`src/rtl/vga_sync_decoder_if.sv`:
```
`default_nettype none
// ============================================================================
// vga_sync_decoder_if : sync inputs and recovered timing outputs of vga_sync_decoder
// Revision 1.0
// ============================================================================
interface vga_sync_decoder_if;
   logic        hsync;
   logic        vsync;
   logic [15:0] H_address;
   logic [15:0] V_address;
   logic        locked;
   logic        video_on;
   logic        frame_start;
   logic        sync_err;
   logic [7:0]  err_count;

   modport master (
      output hsync,
      output vsync,
      input  H_address,
      input  V_address,
      input  locked,
      input  video_on,
      input  frame_start,
      input  sync_err,
      input  err_count
   );

   modport slave (
      input  hsync,
      input  vsync,
      output H_address,
      output V_address,
      output locked,
      output video_on,
      output frame_start,
      output sync_err,
      output err_count
   );
endinterface
`default_nettype wire

```
`src/rtl/vga_sync_decoder.sv`:
```
`default_nettype none
// ============================================================================
// vga_sync_decoder : locks to active-low VGA syncs and rebuilds H/V pixel address
// Revision 1.0
// ============================================================================
module vga_sync_decoder #(
   parameter int H_VISIBLE    = 640,
   parameter int H_TOTAL      = 800,
   parameter int H_SYNC_START = 656,
   parameter int H_SYNC_LEN   = 96,
   parameter int V_VISIBLE    = 480,
   parameter int V_TOTAL      = 525,
   parameter int V_SYNC_START = 490,
   parameter int V_SYNC_LEN   = 2,
   parameter int LOCK_LINES   = 2
) (
   input  logic              clk,
   input  logic              reset,
   vga_sync_decoder_if.slave bus
);

   localparam logic [15:0] c_h_visible  = 16'(H_VISIBLE);
   localparam logic [15:0] c_h_last     = 16'(H_TOTAL - 1);
   localparam logic [15:0] c_hs_start   = 16'(H_SYNC_START);
   localparam logic [15:0] c_hs_end     = 16'(H_SYNC_START + H_SYNC_LEN);
   localparam logic [15:0] c_v_visible  = 16'(V_VISIBLE);
   localparam logic [15:0] c_v_last     = 16'(V_TOTAL - 1);
   localparam logic [15:0] c_vs_start   = 16'(V_SYNC_START);
   localparam logic [15:0] c_vs_end     = 16'(V_SYNC_START + V_SYNC_LEN);
   localparam logic [7:0]  c_lock_lines = 8'(LOCK_LINES);

   typedef enum logic [1:0] {
      SEARCH  = 2'd0,
      H_TRACK = 2'd1,
      V_WAIT  = 2'd2,
      LOCKED  = 2'd3
   } state_t;

   state_t      state_q, state_d;
   logic [15:0] hc_q, hc_d;
   logic [15:0] vc_q, vc_d;
   logic [7:0]  lock_cnt_q, lock_cnt_d;
   logic        hs_prev_q, hs_prev_d;
   logic        vs_prev_q, vs_prev_d;
   logic [15:0] h_address_q, h_address_d;
   logic [15:0] v_address_q, v_address_d;
   logic        locked_q, locked_d;
   logic        video_on_q, video_on_d;
   logic        frame_start_q, frame_start_d;
   logic        sync_err_q, sync_err_d;
   logic [7:0]  err_count_q, err_count_d;

   logic [15:0] w_hc_cur;
   logic [15:0] w_vc_cur;
   logic        w_h_fall;
   logic        w_v_fall;
   logic        w_exp_h;
   logic        w_exp_v;
   logic        w_err;

   // hc_q/vc_q hold the position of the sample currently on hsync/vsync;
   // w_hc_cur/w_vc_cur are the same position after any re-acquisition this cycle.
   always_comb begin
      w_h_fall   = hs_prev_q & ~bus.hsync;
      w_v_fall   = vs_prev_q & ~bus.vsync;
      w_exp_h    = ~((hc_q >= c_hs_start) && (hc_q < c_hs_end));
      w_exp_v    = ~((vc_q >= c_vs_start) && (vc_q < c_vs_end));
      w_hc_cur   = hc_q;
      w_vc_cur   = vc_q;
      w_err      = 1'b0;
      state_d    = state_q;
      lock_cnt_d = lock_cnt_q;

      case (state_q)
         SEARCH: begin
            if (w_h_fall) begin
               w_hc_cur   = c_hs_start;
               lock_cnt_d = '0;
               state_d    = H_TRACK;
            end
         end
         H_TRACK: begin
            if (bus.hsync != w_exp_h) begin
               w_err   = 1'b1;
               state_d = SEARCH;
            end else if (w_h_fall && (hc_q == c_hs_start)) begin
               lock_cnt_d = lock_cnt_q + 8'd1;
               if (lock_cnt_q + 8'd1 >= c_lock_lines) begin
                  state_d = V_WAIT;
               end
            end
         end
         V_WAIT: begin
            if (bus.hsync != w_exp_h) begin
               w_err   = 1'b1;
               state_d = SEARCH;
            end else if (w_v_fall) begin
               if (hc_q != 16'd0) begin
                  w_err   = 1'b1;
                  state_d = SEARCH;
               end else begin
                  w_vc_cur = c_vs_start;
                  state_d  = LOCKED;
               end
            end
         end
         LOCKED: begin
            if ((bus.hsync != w_exp_h) || (bus.vsync != w_exp_v)) begin
               w_err   = 1'b1;
               state_d = SEARCH;
            end
         end
         default: state_d = SEARCH;
      endcase

      if (w_hc_cur == c_h_last) begin
         hc_d = '0;
         vc_d = (w_vc_cur == c_v_last) ? 16'd0 : w_vc_cur + 16'd1;
      end else begin
         hc_d = w_hc_cur + 16'd1;
         vc_d = w_vc_cur;
      end

      hs_prev_d = bus.hsync;
      vs_prev_d = bus.vsync;

      // Outputs describe this sample using the state it leaves us in, so an
      // error sample already reports locked low alongside its sync_err pulse.
      locked_d      = (state_d == LOCKED);
      h_address_d   = locked_d ? w_hc_cur : 16'd0;
      v_address_d   = locked_d ? w_vc_cur : 16'd0;
      video_on_d    = locked_d && (w_hc_cur < c_h_visible) && (w_vc_cur < c_v_visible);
      frame_start_d = locked_d && (w_hc_cur == 16'd0) && (w_vc_cur == 16'd0);
      sync_err_d    = w_err;
      err_count_d   = err_count_q;
      if (w_err && (err_count_q != 8'hFF)) begin
         err_count_d = err_count_q + 8'd1;
      end
   end

   always_ff @(posedge clk) begin
      if (reset) begin
         state_q       <= SEARCH;
         hc_q          <= '0;
         vc_q          <= '0;
         lock_cnt_q    <= '0;
         hs_prev_q     <= 1'b1;
         vs_prev_q     <= 1'b1;
         h_address_q   <= '0;
         v_address_q   <= '0;
         locked_q      <= 1'b0;
         video_on_q    <= 1'b0;
         frame_start_q <= 1'b0;
         sync_err_q    <= 1'b0;
         err_count_q   <= '0;
      end else begin
         state_q       <= state_d;
         hc_q          <= hc_d;
         vc_q          <= vc_d;
         lock_cnt_q    <= lock_cnt_d;
         hs_prev_q     <= hs_prev_d;
         vs_prev_q     <= vs_prev_d;
         h_address_q   <= h_address_d;
         v_address_q   <= v_address_d;
         locked_q      <= locked_d;
         video_on_q    <= video_on_d;
         frame_start_q <= frame_start_d;
         sync_err_q    <= sync_err_d;
         err_count_q   <= err_count_d;
      end
   end

   assign bus.H_address   = h_address_q;
   assign bus.V_address   = v_address_q;
   assign bus.locked      = locked_q;
   assign bus.video_on    = video_on_q;
   assign bus.frame_start = frame_start_q;
   assign bus.sync_err    = sync_err_q;
   assign bus.err_count   = err_count_q;

endmodule
`default_nettype wire

```
`src/flat_wrapper.sv`:
```
// flat-port wrapper written by rule: the top's interface ports become plain ports
module vga_sync_decoder_flat 
#(
   parameter int H_VISIBLE    = 640,
   parameter int H_TOTAL      = 800,
   parameter int H_SYNC_START = 656,
   parameter int H_SYNC_LEN   = 96,
   parameter int V_VISIBLE    = 480,
   parameter int V_TOTAL      = 525,
   parameter int V_SYNC_START = 490,
   parameter int V_SYNC_LEN   = 2,
   parameter int LOCK_LINES   = 2
)
  (clk, reset, bus_hsync, bus_vsync, bus_H_address, bus_V_address, bus_locked, bus_video_on, bus_frame_start, bus_sync_err, bus_err_count);
  vga_sync_decoder_if bus_i ();
  input  logic clk;
  input  logic reset;
  input wire logic [$bits(bus_i.hsync)-1:0] bus_hsync;
  input wire logic [$bits(bus_i.vsync)-1:0] bus_vsync;
  output wire logic [$bits(bus_i.H_address)-1:0] bus_H_address;
  output wire logic [$bits(bus_i.V_address)-1:0] bus_V_address;
  output wire logic [$bits(bus_i.locked)-1:0] bus_locked;
  output wire logic [$bits(bus_i.video_on)-1:0] bus_video_on;
  output wire logic [$bits(bus_i.frame_start)-1:0] bus_frame_start;
  output wire logic [$bits(bus_i.sync_err)-1:0] bus_sync_err;
  output wire logic [$bits(bus_i.err_count)-1:0] bus_err_count;
  assign bus_i.hsync = bus_hsync;
  assign bus_i.vsync = bus_vsync;
  assign bus_H_address = bus_i.H_address;
  assign bus_V_address = bus_i.V_address;
  assign bus_locked = bus_i.locked;
  assign bus_video_on = bus_i.video_on;
  assign bus_frame_start = bus_i.frame_start;
  assign bus_sync_err = bus_i.sync_err;
  assign bus_err_count = bus_i.err_count;
  vga_sync_decoder #(.H_VISIBLE(H_VISIBLE), .H_TOTAL(H_TOTAL), .H_SYNC_START(H_SYNC_START), .H_SYNC_LEN(H_SYNC_LEN), .V_VISIBLE(V_VISIBLE), .V_TOTAL(V_TOTAL), .V_SYNC_START(V_SYNC_START), .V_SYNC_LEN(V_SYNC_LEN), .LOCK_LINES(LOCK_LINES)) u_core (.clk(clk), .reset(reset), .bus(bus_i));
endmodule
```
`config.mk`:
```
export PLATFORM = ihp-sg13g2
export DESIGN_NAME = vga_sync_decoder_flat
export DESIGN_NICKNAME = d
export VERILOG_FILES = /design/src/rtl/vga_sync_decoder_if.sv /design/src/rtl/vga_sync_decoder.sv /design/src/flat_wrapper.sv
export SDC_FILE = /design/constraint.sdc
export NUM_CORES = 1
export LEC_CHECK = 0
export BUFFER_PORTS_ARGS = -buffer_cell sg13g2_buf_2
export CAP_MARGIN = 25
export CORE_ASPECT_RATIO = 0.8
export CORE_MARGIN = 20
export CORE_UTILIZATION = 52
export DETAILED_ROUTE_END_ITERATION = 8
export PLACE_DENSITY_LB_ADDON = 0.2
export SLEW_MARGIN = 30
export SYNTH_ARGS = -nofsm -noshare
export SYNTH_HDL_FRONTEND = slang
export SYNTH_SLANG_ARGS = --single-unit
```
`constraint.sdc`:
```
create_clock -name clk -period 1.38 [get_ports clk]
set_input_delay 0.138 -clock clk [delete_from_list [all_inputs] [get_ports clk]]
set_output_delay 0.138 -clock clk [all_outputs]
set_load 0.05 [all_outputs]
```
### Word level (Yosys, flattened, before mapping)

Cells that the tools add are included.
W data, S select, Z words.

* add/subtract/negate cells: 4
* reductions and logical operators: 17
* bitwise gates (word level): 7
* order comparisons: 7
* muxes and demuxes: 27
* eq/ne operators: 13

Operators by type and width (count)
* $mux W16: 8
* $eq A16 B10 Y1 const B: 3
* $add A16 B1 Y16 const B: 2
* $logic_not A16 Y1: 2
* $lt A16 B10 Y1 const B: 2
* $lt A16 B9 Y1 const B: 2
* $mux W8: 3
* $add A8 B1 Y8 const B: 2
* $ge A16 B10 Y1 const B: 1
* $ge A16 B9 Y1 const B: 1
* $mux W2: 8
* $pmux W8 S2: 1
* $reduce_bool A16 Y1: 1
* $ge A8 B2 Y1 const B: 1
* $logic_and A1 B1 Y1: 8
* $ne A8 B8 Y1 const B: 1
* $pmux W2 S4: 1
* $eq A2 B2 Y1 const B: 3
* $mux W1: 5
* $not A1 Y1: 5
* $ne A2 B1 Y1 const B: 2
* $reduce_and A4 Y1: 1
* $reduce_or A2 Y1: 2
* $pmux W1 S3: 1
* other kinds (7): 9

* word-level logic and storage cells: 88
* bits of input ports: 4
* output and inout bits: 44
* register bits after elaboration: 88

### Longest topological paths before layout

Gate-level depths: netlist (run 1).

* depth in word-level cells: 10
* mapped depth: 9
* depth with buffers taken out: 8

### Worst setup path before layout (run 1)

No wires, ideal clock.

* path kind: flip-flop to flip-flop
* start: reg u_core.vc_q[10]
* end: reg u_core.err_count_q[5], in the netlist u_core.bus.err_count[5]
* period minus slack after synthesis: 1.428 ns
* library setup time: 0.127 ns
* path buffers: 1
* cell stages (with the launch flop): 9
* slack: -0.048 ns
* data arrival time: 1.300 ns
* cells stage by stage: dfrbpq_1 -> or4_1 -> nor4_2 -> xnor2_1 -> a21o_1 -> a22oi_1 -> buf_4 -> or4_1 -> o21ai_1

* longest elaborated chain between the ends: 8
* elaborated cells on any way between the ends: 9
* those cells by class: 2 x order compare; 1 x eq/ne; 2 x mux; 1 x bitwise; 3 x reduce/logical

RTL lines
* from (decl): RTL line vga_sync_decoder.sv:41 `logic [15:0] vc_q, vc_d;`
* from (signal assigned): RTL line vga_sync_decoder.sv:159 `vc_q <= vc_d;`
* $ge A16 B9 Y1 or $lt A16 B9 Y1 (tied branches): RTL line vga_sync_decoder.sv:67 `w_exp_v = ~((vc_q >= c_vs_start) && (vc_q < c_vs_end));`
* $logic_and A1 B1 Y1 *: RTL line vga_sync_decoder.sv:67
* $not A1 Y1 *: RTL line vga_sync_decoder.sv:67
* $ne A1 B1 Y1 *: RTL line vga_sync_decoder.sv:108 `if ((bus.hsync != w_exp_h) || (bus.vsync != w_exp_v)) begin`
* $logic_or A1 B1 Y1 *: RTL line vga_sync_decoder.sv:108
* $mux W1 *: RTL line vga_sync_decoder.sv:108
* $pmux W1 S3 *: RTL line vga_sync_decoder.sv:74 `case (state_q)`
* $logic_and A1 B1 Y1 *: RTL line vga_sync_decoder.sv:136 `if (w_err && (err_count_q != 8'hFF)) begin`
* to (signal assigned): RTL line vga_sync_decoder.sv:169 `err_count_q <= err_count_d;`
* to (decl): RTL line vga_sync_decoder.sv:51 `logic [7:0] err_count_q, err_count_d;`

Every way passes the cells marked *; elsewhere a longest branch is shown, timed or not.
A chain may end at the register's enable or synchronous reset.

### Worst setup path after layout (run 1)

* start: reg u_core.vc_q[2]
* end: reg u_core.err_count_q[3], in the netlist u_core.bus.err_count[3]

The elaborated chain is that of the path after synthesis.

==> impl_metrics.yaml, run 1 <==
timing:
  timing.final.hold_violations: 0
  period_share_pct: 114
  holdWs_ns: 0.238
  tns_ns: -3.90
  setup_viol: 60
  drv_fanout: 1
  maxSlewViolCount: 0
  fin_ws_ns: -0.192
  fin_crit_ns: 1.57
  finClkSkew_ns: 0.00682
  worst_pin_slew_ns: 0.259
  max_freq_mhz: 636
  rsz0062_at_grt: "yes"
  max-slew-margin-rel_pct: 89.7
logic_synthesis:
  synth_cell_types: 36
  ys_warn_count: 1
  syn_avg_cell_area_um2: 18.2
  netlist_instances: 410
  synth_seq_cells: 88
  synth_top_flop_cell: "dfrbpq_1"
  seq_area_frac_synth_pct: 57.7
  syn_area_um2: 7470
floorplan:
  initial_utilization_pct: 54.8
  dieArea_um2: 25600
  n_tap_cell: 0
  core_um2: 13600
  die_y_um: 147
  io_pins: 48
  fp-row-count: 27
  die_w_um: 174
placement:
  io_buffers: 47
  place_congestion: 0.528
  placed_cells: 623
  dpl_cell_area_um2: 9180
  dpl_worst_slack_ns: -0.131
  hpwl_um: 10400
critical_path:
  crit_path_start_kind: "flip-flop"
  path_class: "reg2reg"
  cp.required_ns: 1.60
  arrival_ns: 1.79
  endpoint_kind: "flip-flop"
  crit_fanout: 3
detailed_routing:
  drc: 0
  wl_metal2_um: 7510
  wl_metal4_um: 438
  drt_iter0_markers: 198
  post_drt_wl_per_cell_um: 20.4
  wl_metal3_um: 6160
  drt-pass1-iter-count: 4
  routed_via_density: 5.25
  antenna_left: 0
  vias: 3633
  wl_um: 14100
layout:
  layoutNonFillerInstCount: 692
  final_area_um2: 10300
  n_fill_cell: 605
  drive_above_1_share_pct: 22.5
  nets: 684
  n_antenna_cell: 0
  areaGrowthSynthToFinish_pct: 38.1
  multi_input_area_um2: 3090
  seqCellArea_um2: 4330
  fin_util_pct: 75.7
pwr:
  clkPwrFrac_pct: 30.1
  pwr-share-seq_pct: 65.7
  p_sw_mw: 0.802
  p_sw_share_pct: 15.2
  p_leak_nw: 269
  ir_worst_vdd_uv: 9640
  combPwrFrac_pct: 4.1
  p_total_mw: 5.29
  power.density_nw_per_um2: 513
  intPower_mw: 4.49
grt:
  antenna_found_initial: 0
  globalRouteTotalUtil_pct: 7.40
  grt_max_degree: 17
  grt_pass1_wl_um: 22000
  grt_overflow: 0
  grt_pass1_vias: 3617
job:
  drv_cap: 0
clock_network:
  clockRootBuffer: "buf_4"
  cts_sinks: 88
  h-tree-depth: 4
  tritoncts: "built"
  clkTransAtPathRegs_ns: 0.03
  numCtsBuffers: 17
  clk_latency_ns: 0.34
  cts.path.max_buffers: 2
run_status:
  violations: "fanout limit, setup timing"
  status: "finished, violations left"
hold_path:
  hold_class: "in2reg"
synthesized netlist by cell type (5+ instances only):
| library cell | n | area (um2) |
|---|---|---|
| nand3_1 | 12 | 109 |
| xnor2_1 | 16 | 232 |
| nor2_1 | 42 | 305 |
| and2_1 | 33 | 299 |
| nand2_1 | 26 | 189 |
| xor2_1 | 16 | 232 |
| inv_1 | 22 | 120 |
| o21ai_1 | 16 | 145 |
| nor4_1 | 7 | 76.2 |
| buf_1 | 9 | 65.3 |
| nand4_1 | 11 | 120 |
| and4_1 | 6 | 87.1 |
| nor3_1 | 20 | 181 |
| dfrbpq_1 | 88 | 4310 |
| nand3b_1 | 5 | 63.5 |
| a21oi_1 | 34 | 308 |
| and3_1 | 5 | 63.5 |
state kept, by name, indices dropped and copies added, names as in the netlist:
signal / cells
u_core.vc_q: 16
u_core.bus.video_on: 1
u_core.hs_prev_q: 1
u_core.bus.err_count: 8
u_core.state_q: 2
u_core.bus.V_address: 16
u_core.bus.locked: 1
u_core.bus.sync_err: 1
u_core.bus.frame_start: 1
u_core.vs_prev_q: 1
u_core.bus.H_address: 16
u_core.lock_cnt_q: 8
u_core.hc_q: 16
cell usage in the layout (no fill, tap or decap), types with 4 or more instances in the layout:
| cell | netlist | layout |
|---|---|---|
| dfrbpq_1 | 88 | 78 |
| buf_8 | 1 | 25 |
| nand2_2 | 1 | 4 |
| nand3_1 | 12 | 12 |
| buf_2 | 1 | 72 |
| tiehi | 1 | 88 |
| or4_1 | 4 | 4 |
| nand2_1 | 26 | 23 |
| a21oi_2 | 1 | 8 |
| nand3b_1 | 5 | 5 |
| nor3_2 | 1 | 15 |
| dfrbpq_2 | 0 | 10 |
| nor2_1 | 42 | 40 |
| nor3_1 | 20 | 6 |
| buf_1 | 9 | 94 |
| xnor2_1 | 16 | 16 |
| nor4_1 | 7 | 6 |
| o21ai_1 | 16 | 16 |
| nand4_1 | 11 | 11 |
| buf_4 | 1 | 4 |
| nor4_2 | 4 | 5 |
| nor2b_1 | 4 | 4 |
| a21oi_1 | 34 | 27 |
| and4_1 | 6 | 5 |
| xor2_1 | 16 | 16 |
| inv_1 | 22 | 30 |
| and2_1 | 33 | 31 |
power by group through the flow:
stage	logic (mW)	clock network (mW)	registers, mW
floorplan	0.102	0	3.52
global placement	0.171	0	3.51
detailed placement	0.173	0	3.51
CTS	0.193	1.64	3.47
global route	0.240	1.74	3.48
finish	0.217	1.59	3.48
critical path, cell delays in order, from the launching register on:
cell,delay (ns)
dfrbpq_2,0.18
or4_1,0.24
nor4_2,0.16
xnor2_1,0.15
a21o_1,0.14
a22oi_1,0.11
buf_1,0.12
buf_1,0.08
nor3_2,0.11
mux2_1,0.18
layout make-up:
class | count | area share, %
flip-flops and latches | 88 | 42.0
multi-input cells | 286 | 29.9
repair buffers | 176 | 15.9
tie cells | 88 | 6.19
clock buffers | 23 | 4.22
inverters | 23 | 1.34
clock inverters | 8 | 0.422
logic make-up (layout without fill, tap and decap cells):
group,after synthesis,after routing,share of synthesized area (%)
xor+xnor,32,32,6.22
mux,3,3,0.729
simple gates,194,194,24.8
other cells,1,88,0.0972
flops,88,88,57.7
buf+inv,35,230,3.21
compound gates,57,57,7.21
timing repair:
item | 4_1_cts | 5_1_grt
hold buffers | 2 | 1
pin swaps | 19 | 38
endpoints found under the hold margin | 2 | 1
setup endpoints to repair | 50 | 80
setup buffers | 28 | 18
resized for setup | 13 | 56
routing by layer:
metal	GRT usage, %	vias to the layer above	share of wire, %
Metal1	-	1941	-
Metal3	11.8	94	44
Metal4	0.0896	0	3.1
Metal2	18.6	1598	53
Metal5	0	-	0
worst paths after layout:
kind                            from                 endpoint  slack [ns]  depth (start not counted)
min reg2reg  u_core.bus.err_count[5]  u_core.bus.err_count[5]        0.34                          2
max reg2reg           u_core.vc_q[2]  u_core.bus.err_count[3]       -0.19                          9
min                        bus_hsync        u_core.state_q[1]        0.24                          6
max                   u_core.vc_q[2]  u_core.bus.err_count[3]       -0.19                          9
Note: power is estimated with default switching activity, not from simulation.
==> run 2, diff against run 1 <==
--- a/config.mk
+++ b/config.mk
@@ -5,6 +5,7 @@
 export SDC_FILE = /design/constraint.sdc
 export NUM_CORES = 1
 export LEC_CHECK = 0
+export ABC_AREA = 1
 export BUFFER_PORTS_ARGS = -buffer_cell sg13g2_buf_2
 export CAP_MARGIN = 25
 export CORE_ASPECT_RATIO = 0.8
==> constraint.sdc (replaced) <==
create_clock -name clk -period 1.38 [get_ports clk]
set_input_delay 0.138 -clock clk [delete_from_list [all_inputs] [get_ports clk]]
set_output_delay 0.138 -clock clk [all_outputs]
set_load 0.02 [all_outputs]
==> run 2 against run 1 <==
  * The flow still finishes with violations (fanout limit, setup timing)
  * Routed wire length is 56% higher
  * Cell count is 23% higher
  * Synthesized cell count is 17% higher
  * Core utilization is 9.2 points higher
  * Critical path depth is 9 higher
  * Global-route usage is 2.5 points higher
  * Sequential share of layout area is 4.8 points lower
  * Sequential power hardly changed
  * Die area is 0.93% higher
==> impl_metrics.yaml, run 2 <==
layout:
  final_common_cell: "buf_1"
  nets: 847
  final_cell_mix: "168 x buf_1, 88 x tiehi, 79 x dfrbpq_1, 76 x buf_2, 53 x nor2_2"
  multi_input_area_um2: 3340
  areaGrowthSynthToFinish_pct: 54.1
  seqCellArea_um2: 4330
  final_area_um2: 11700
  n_fill_cell: 415
  drive_above_1_share_pct: 31.3
  n_antenna_cell: 0
pwr:
  intPower_mw: 4.47
  clkPwrFrac_pct: 29.6
  p_sw_share_pct: 16.6
  p_sw_mw: 0.893
  power.density_nw_per_um2: 460
  pwr-share-seq_pct: 65.3
  combPwrFrac_pct: 5.1
  ir_worst_vdd_uv: 5340
  p_leak_nw: 234
clock_network:
  numCtsBuffers: 17
  clockRootBuffer: "buf_4"
  tritoncts: "built"
  clk_latency_ns: 0.34
  cts_sinks: 88
  h-tree-depth: 4
  cts.path.max_buffers: 2
  clkTransAtPathRegs_ns: 0.04
placement:
  hpwl_um: 12100
  place_congestion: 0.499
  io_buffers: 47
  dpl_cell_area_um2: 9810
timing:
  rsz0062_at_grt: "yes"
  tns_ns: -32.09
  timing.final.hold_violations: 0
  fin_crit_ns: 2.16
  maxSlewViolCount: 0
  max-slew-margin-rel_pct: 86.3
  drv_fanout: 1
  max_freq_mhz: 464
  fin_ws_ns: -0.776
  finClkSkew_ns: 0.00618
  setup_viol: 80
  period_share_pct: 156
  worst_pin_slew_ns: 0.344
logic_synthesis:
  syn_avg_cell_area_um2: 15.7
  synth-simple-area-share_pct: 29.3
  synth_comb_area_leader: "simple AND/OR/NAND/NOR gates"
  netlist_instances: 481
  syn_area_um2: 7560
  synth_compound_area_share_pct: 6.43
  synth_top_cell_area_share_pct: 57.0
  ys_warn_count: 1
  seq_area_frac_synth_pct: 57.0
  yosysMostFrequentCell: "dfrbpq_1"
  synth_cell_types: 29
  synth.area.top_cells: "dfrbpq_1 57%, nor2_1 8.3%, nand2_1 5.2%"
  synth_seq_cells: 88
  yosys-mux-area-fraction_pct: 0
  yosys.area_share.xor_xnor_pct: 1.92
  yosysTopAreaCell: "dfrbpq_1"
  synth_top_flop_cell: "dfrbpq_1"
  synth_commonest_cells: "88 x dfrbpq_1, 87 x nor2_1, 55 x inv_1"
critical_path:
  slowest_stage: "dfrbpq_1"
  crit_path_start_kind: "flip-flop"
  endpoint_kind: "flip-flop"
  cpMostUsedCell: "nand2_2"
  arrival_ns: 2.38
  path_class: "reg2reg"
  cp_slowest_stage_delay_ns: 0.20
  cp.required_ns: 1.60
  crit_chain: "nor2_2 > nand2_2 > nor2_2 > nand2_1 > nor2_2 > nand2_2 > nand3_1 > buf_2 > nand2_2 > inv_2 > nand3_1 > nor3_2 > nand2_2 > buf_8 > nor3_2 > nand2_2 > o21ai_1 > a21oi_1"
  critical_path.top_delay_family: "simple AND/OR/NAND/NOR gates"
  crit_fanout: 4
  path_buf_inv: 3
detailed_routing:
  routed_via_density: 5.80
  drc: 0
  post_drt_wl_per_cell_um: 25.9
  vias: 4927
  wl_um: 22000
  drt_iter0_markers: 598
  antenna_left: 0
  drt-pass1-iter-count: 5
floorplan:
  n_tap_cell: 0
  dieArea_um2: 25900
  core_um2: 13700
  die_y_um: 148
  initial_utilization_pct: 55.1
  fp-row-count: 27
  die_w_um: 175
  io_pins: 48
run_status:
  violations: "fanout limit, setup timing"
  status: "finished, violations left"
grt:
  grt_max_degree: 17
  grt_overflow: 0
  globalRouteTotalUtil_pct: 9.90
  antenna_found_initial: 0
  grt_pass1_wl_um: 29500
  grt_pass1_vias: 4580
hold_path:
  hold_class: "in2reg"
job:
  drv_cap: 0
## run 2: cell types whose count changed after synthesis, sizes merged, moves of 7 or more
cell / previous run / this run
and2: 33 / 4
and4: 7 / 0
inv: 23 / 57
nand2: 27 / 61
nand3: 12 / 21
nor2: 42 / 96
nor2b: 4 / 19
nor3: 21 / 35
xnor2: 16 / 5
xor2: 16 / 5
## run 2: cell type report
class	instances	share of cell area (%)
timing repair buffer	266	22.0
inverter	57	2.99
clock inverter	8	0.374
clock buffer	17	3.36
sequential	88	37.1
tie	88	5.48
multi-input combinational	325	28.6
## run 2: per-layer routing
metal   vias up  track usage (%)  wire (um)
Metal1     2283                -          -
Metal2     2213             26.2      10800
Metal3      417             14.1       8250
Metal5        -                0         51
Metal4       14            0.938       2820
## run 2: metrics by stage
step	utilization, %	hold WS, ns	instances	power [mW]	setup WS [ns]
after floorplan	-	0.242	568	3.66	-0.317
after global placement	71.5	0.290	772	3.73	-0.380
after detailed placement	71.5	0.310	773	3.74	-0.498
after CTS	82.8	0.0000468	843	5.33	-0.433
after global routing	85.0	0.0903	849	5.50	-0.861
final	85.0	0.102	849	5.37	-0.776
## run 2: path summary, 6_finish.rpt
kind                           startpoint                 endpoint  slack [ns]  cells past startpoint
setup / recovery          u_core.hc_q[11]          u_core.vc_q[12]       -0.78                     18
hold / removal                  bus_vsync         u_core.vs_prev_q        0.10                      4
setup reg to reg          u_core.hc_q[11]          u_core.vc_q[12]       -0.78                     18
hold reg to reg   u_core.bus.err_count[2]  u_core.bus.err_count[2]        0.32                      2
## run 2: logic make-up after synthesis
| logic type | Yosys count |
|---|---|
| compound gates | 52 |
| xor+xnor | 10 |
| buf+inv | 67 |
| flops | 88 |
| other cells | 1 |
| simple gates | 263 |
## run 2: timing repair
item,in CTS,in global routing
setup buffers,51,24
pin swaps,42,42
hold buffers,0,1
gates resized for setup,130,59
hold endpoints to repair,0,1
endpoints found under the setup margin,72,85
## run 2: power by group through the flow
stage	clock (mW)	combinational [mW]	sequential, mW
detailed placement	0	0.206	3.54
floorplan	0	0.129	3.53
global route	1.70	0.300	3.50
CTS	1.59	0.234	3.50
global placement	0	0.201	3.53
finish	1.59	0.273	3.50
## run 2: tightest hold or removal path, delay by kind of cell
kind / cells / cell delay [ns]
buffers and inverters: 3 / 0.20
and+or+nand+nor: 1 / 0.04
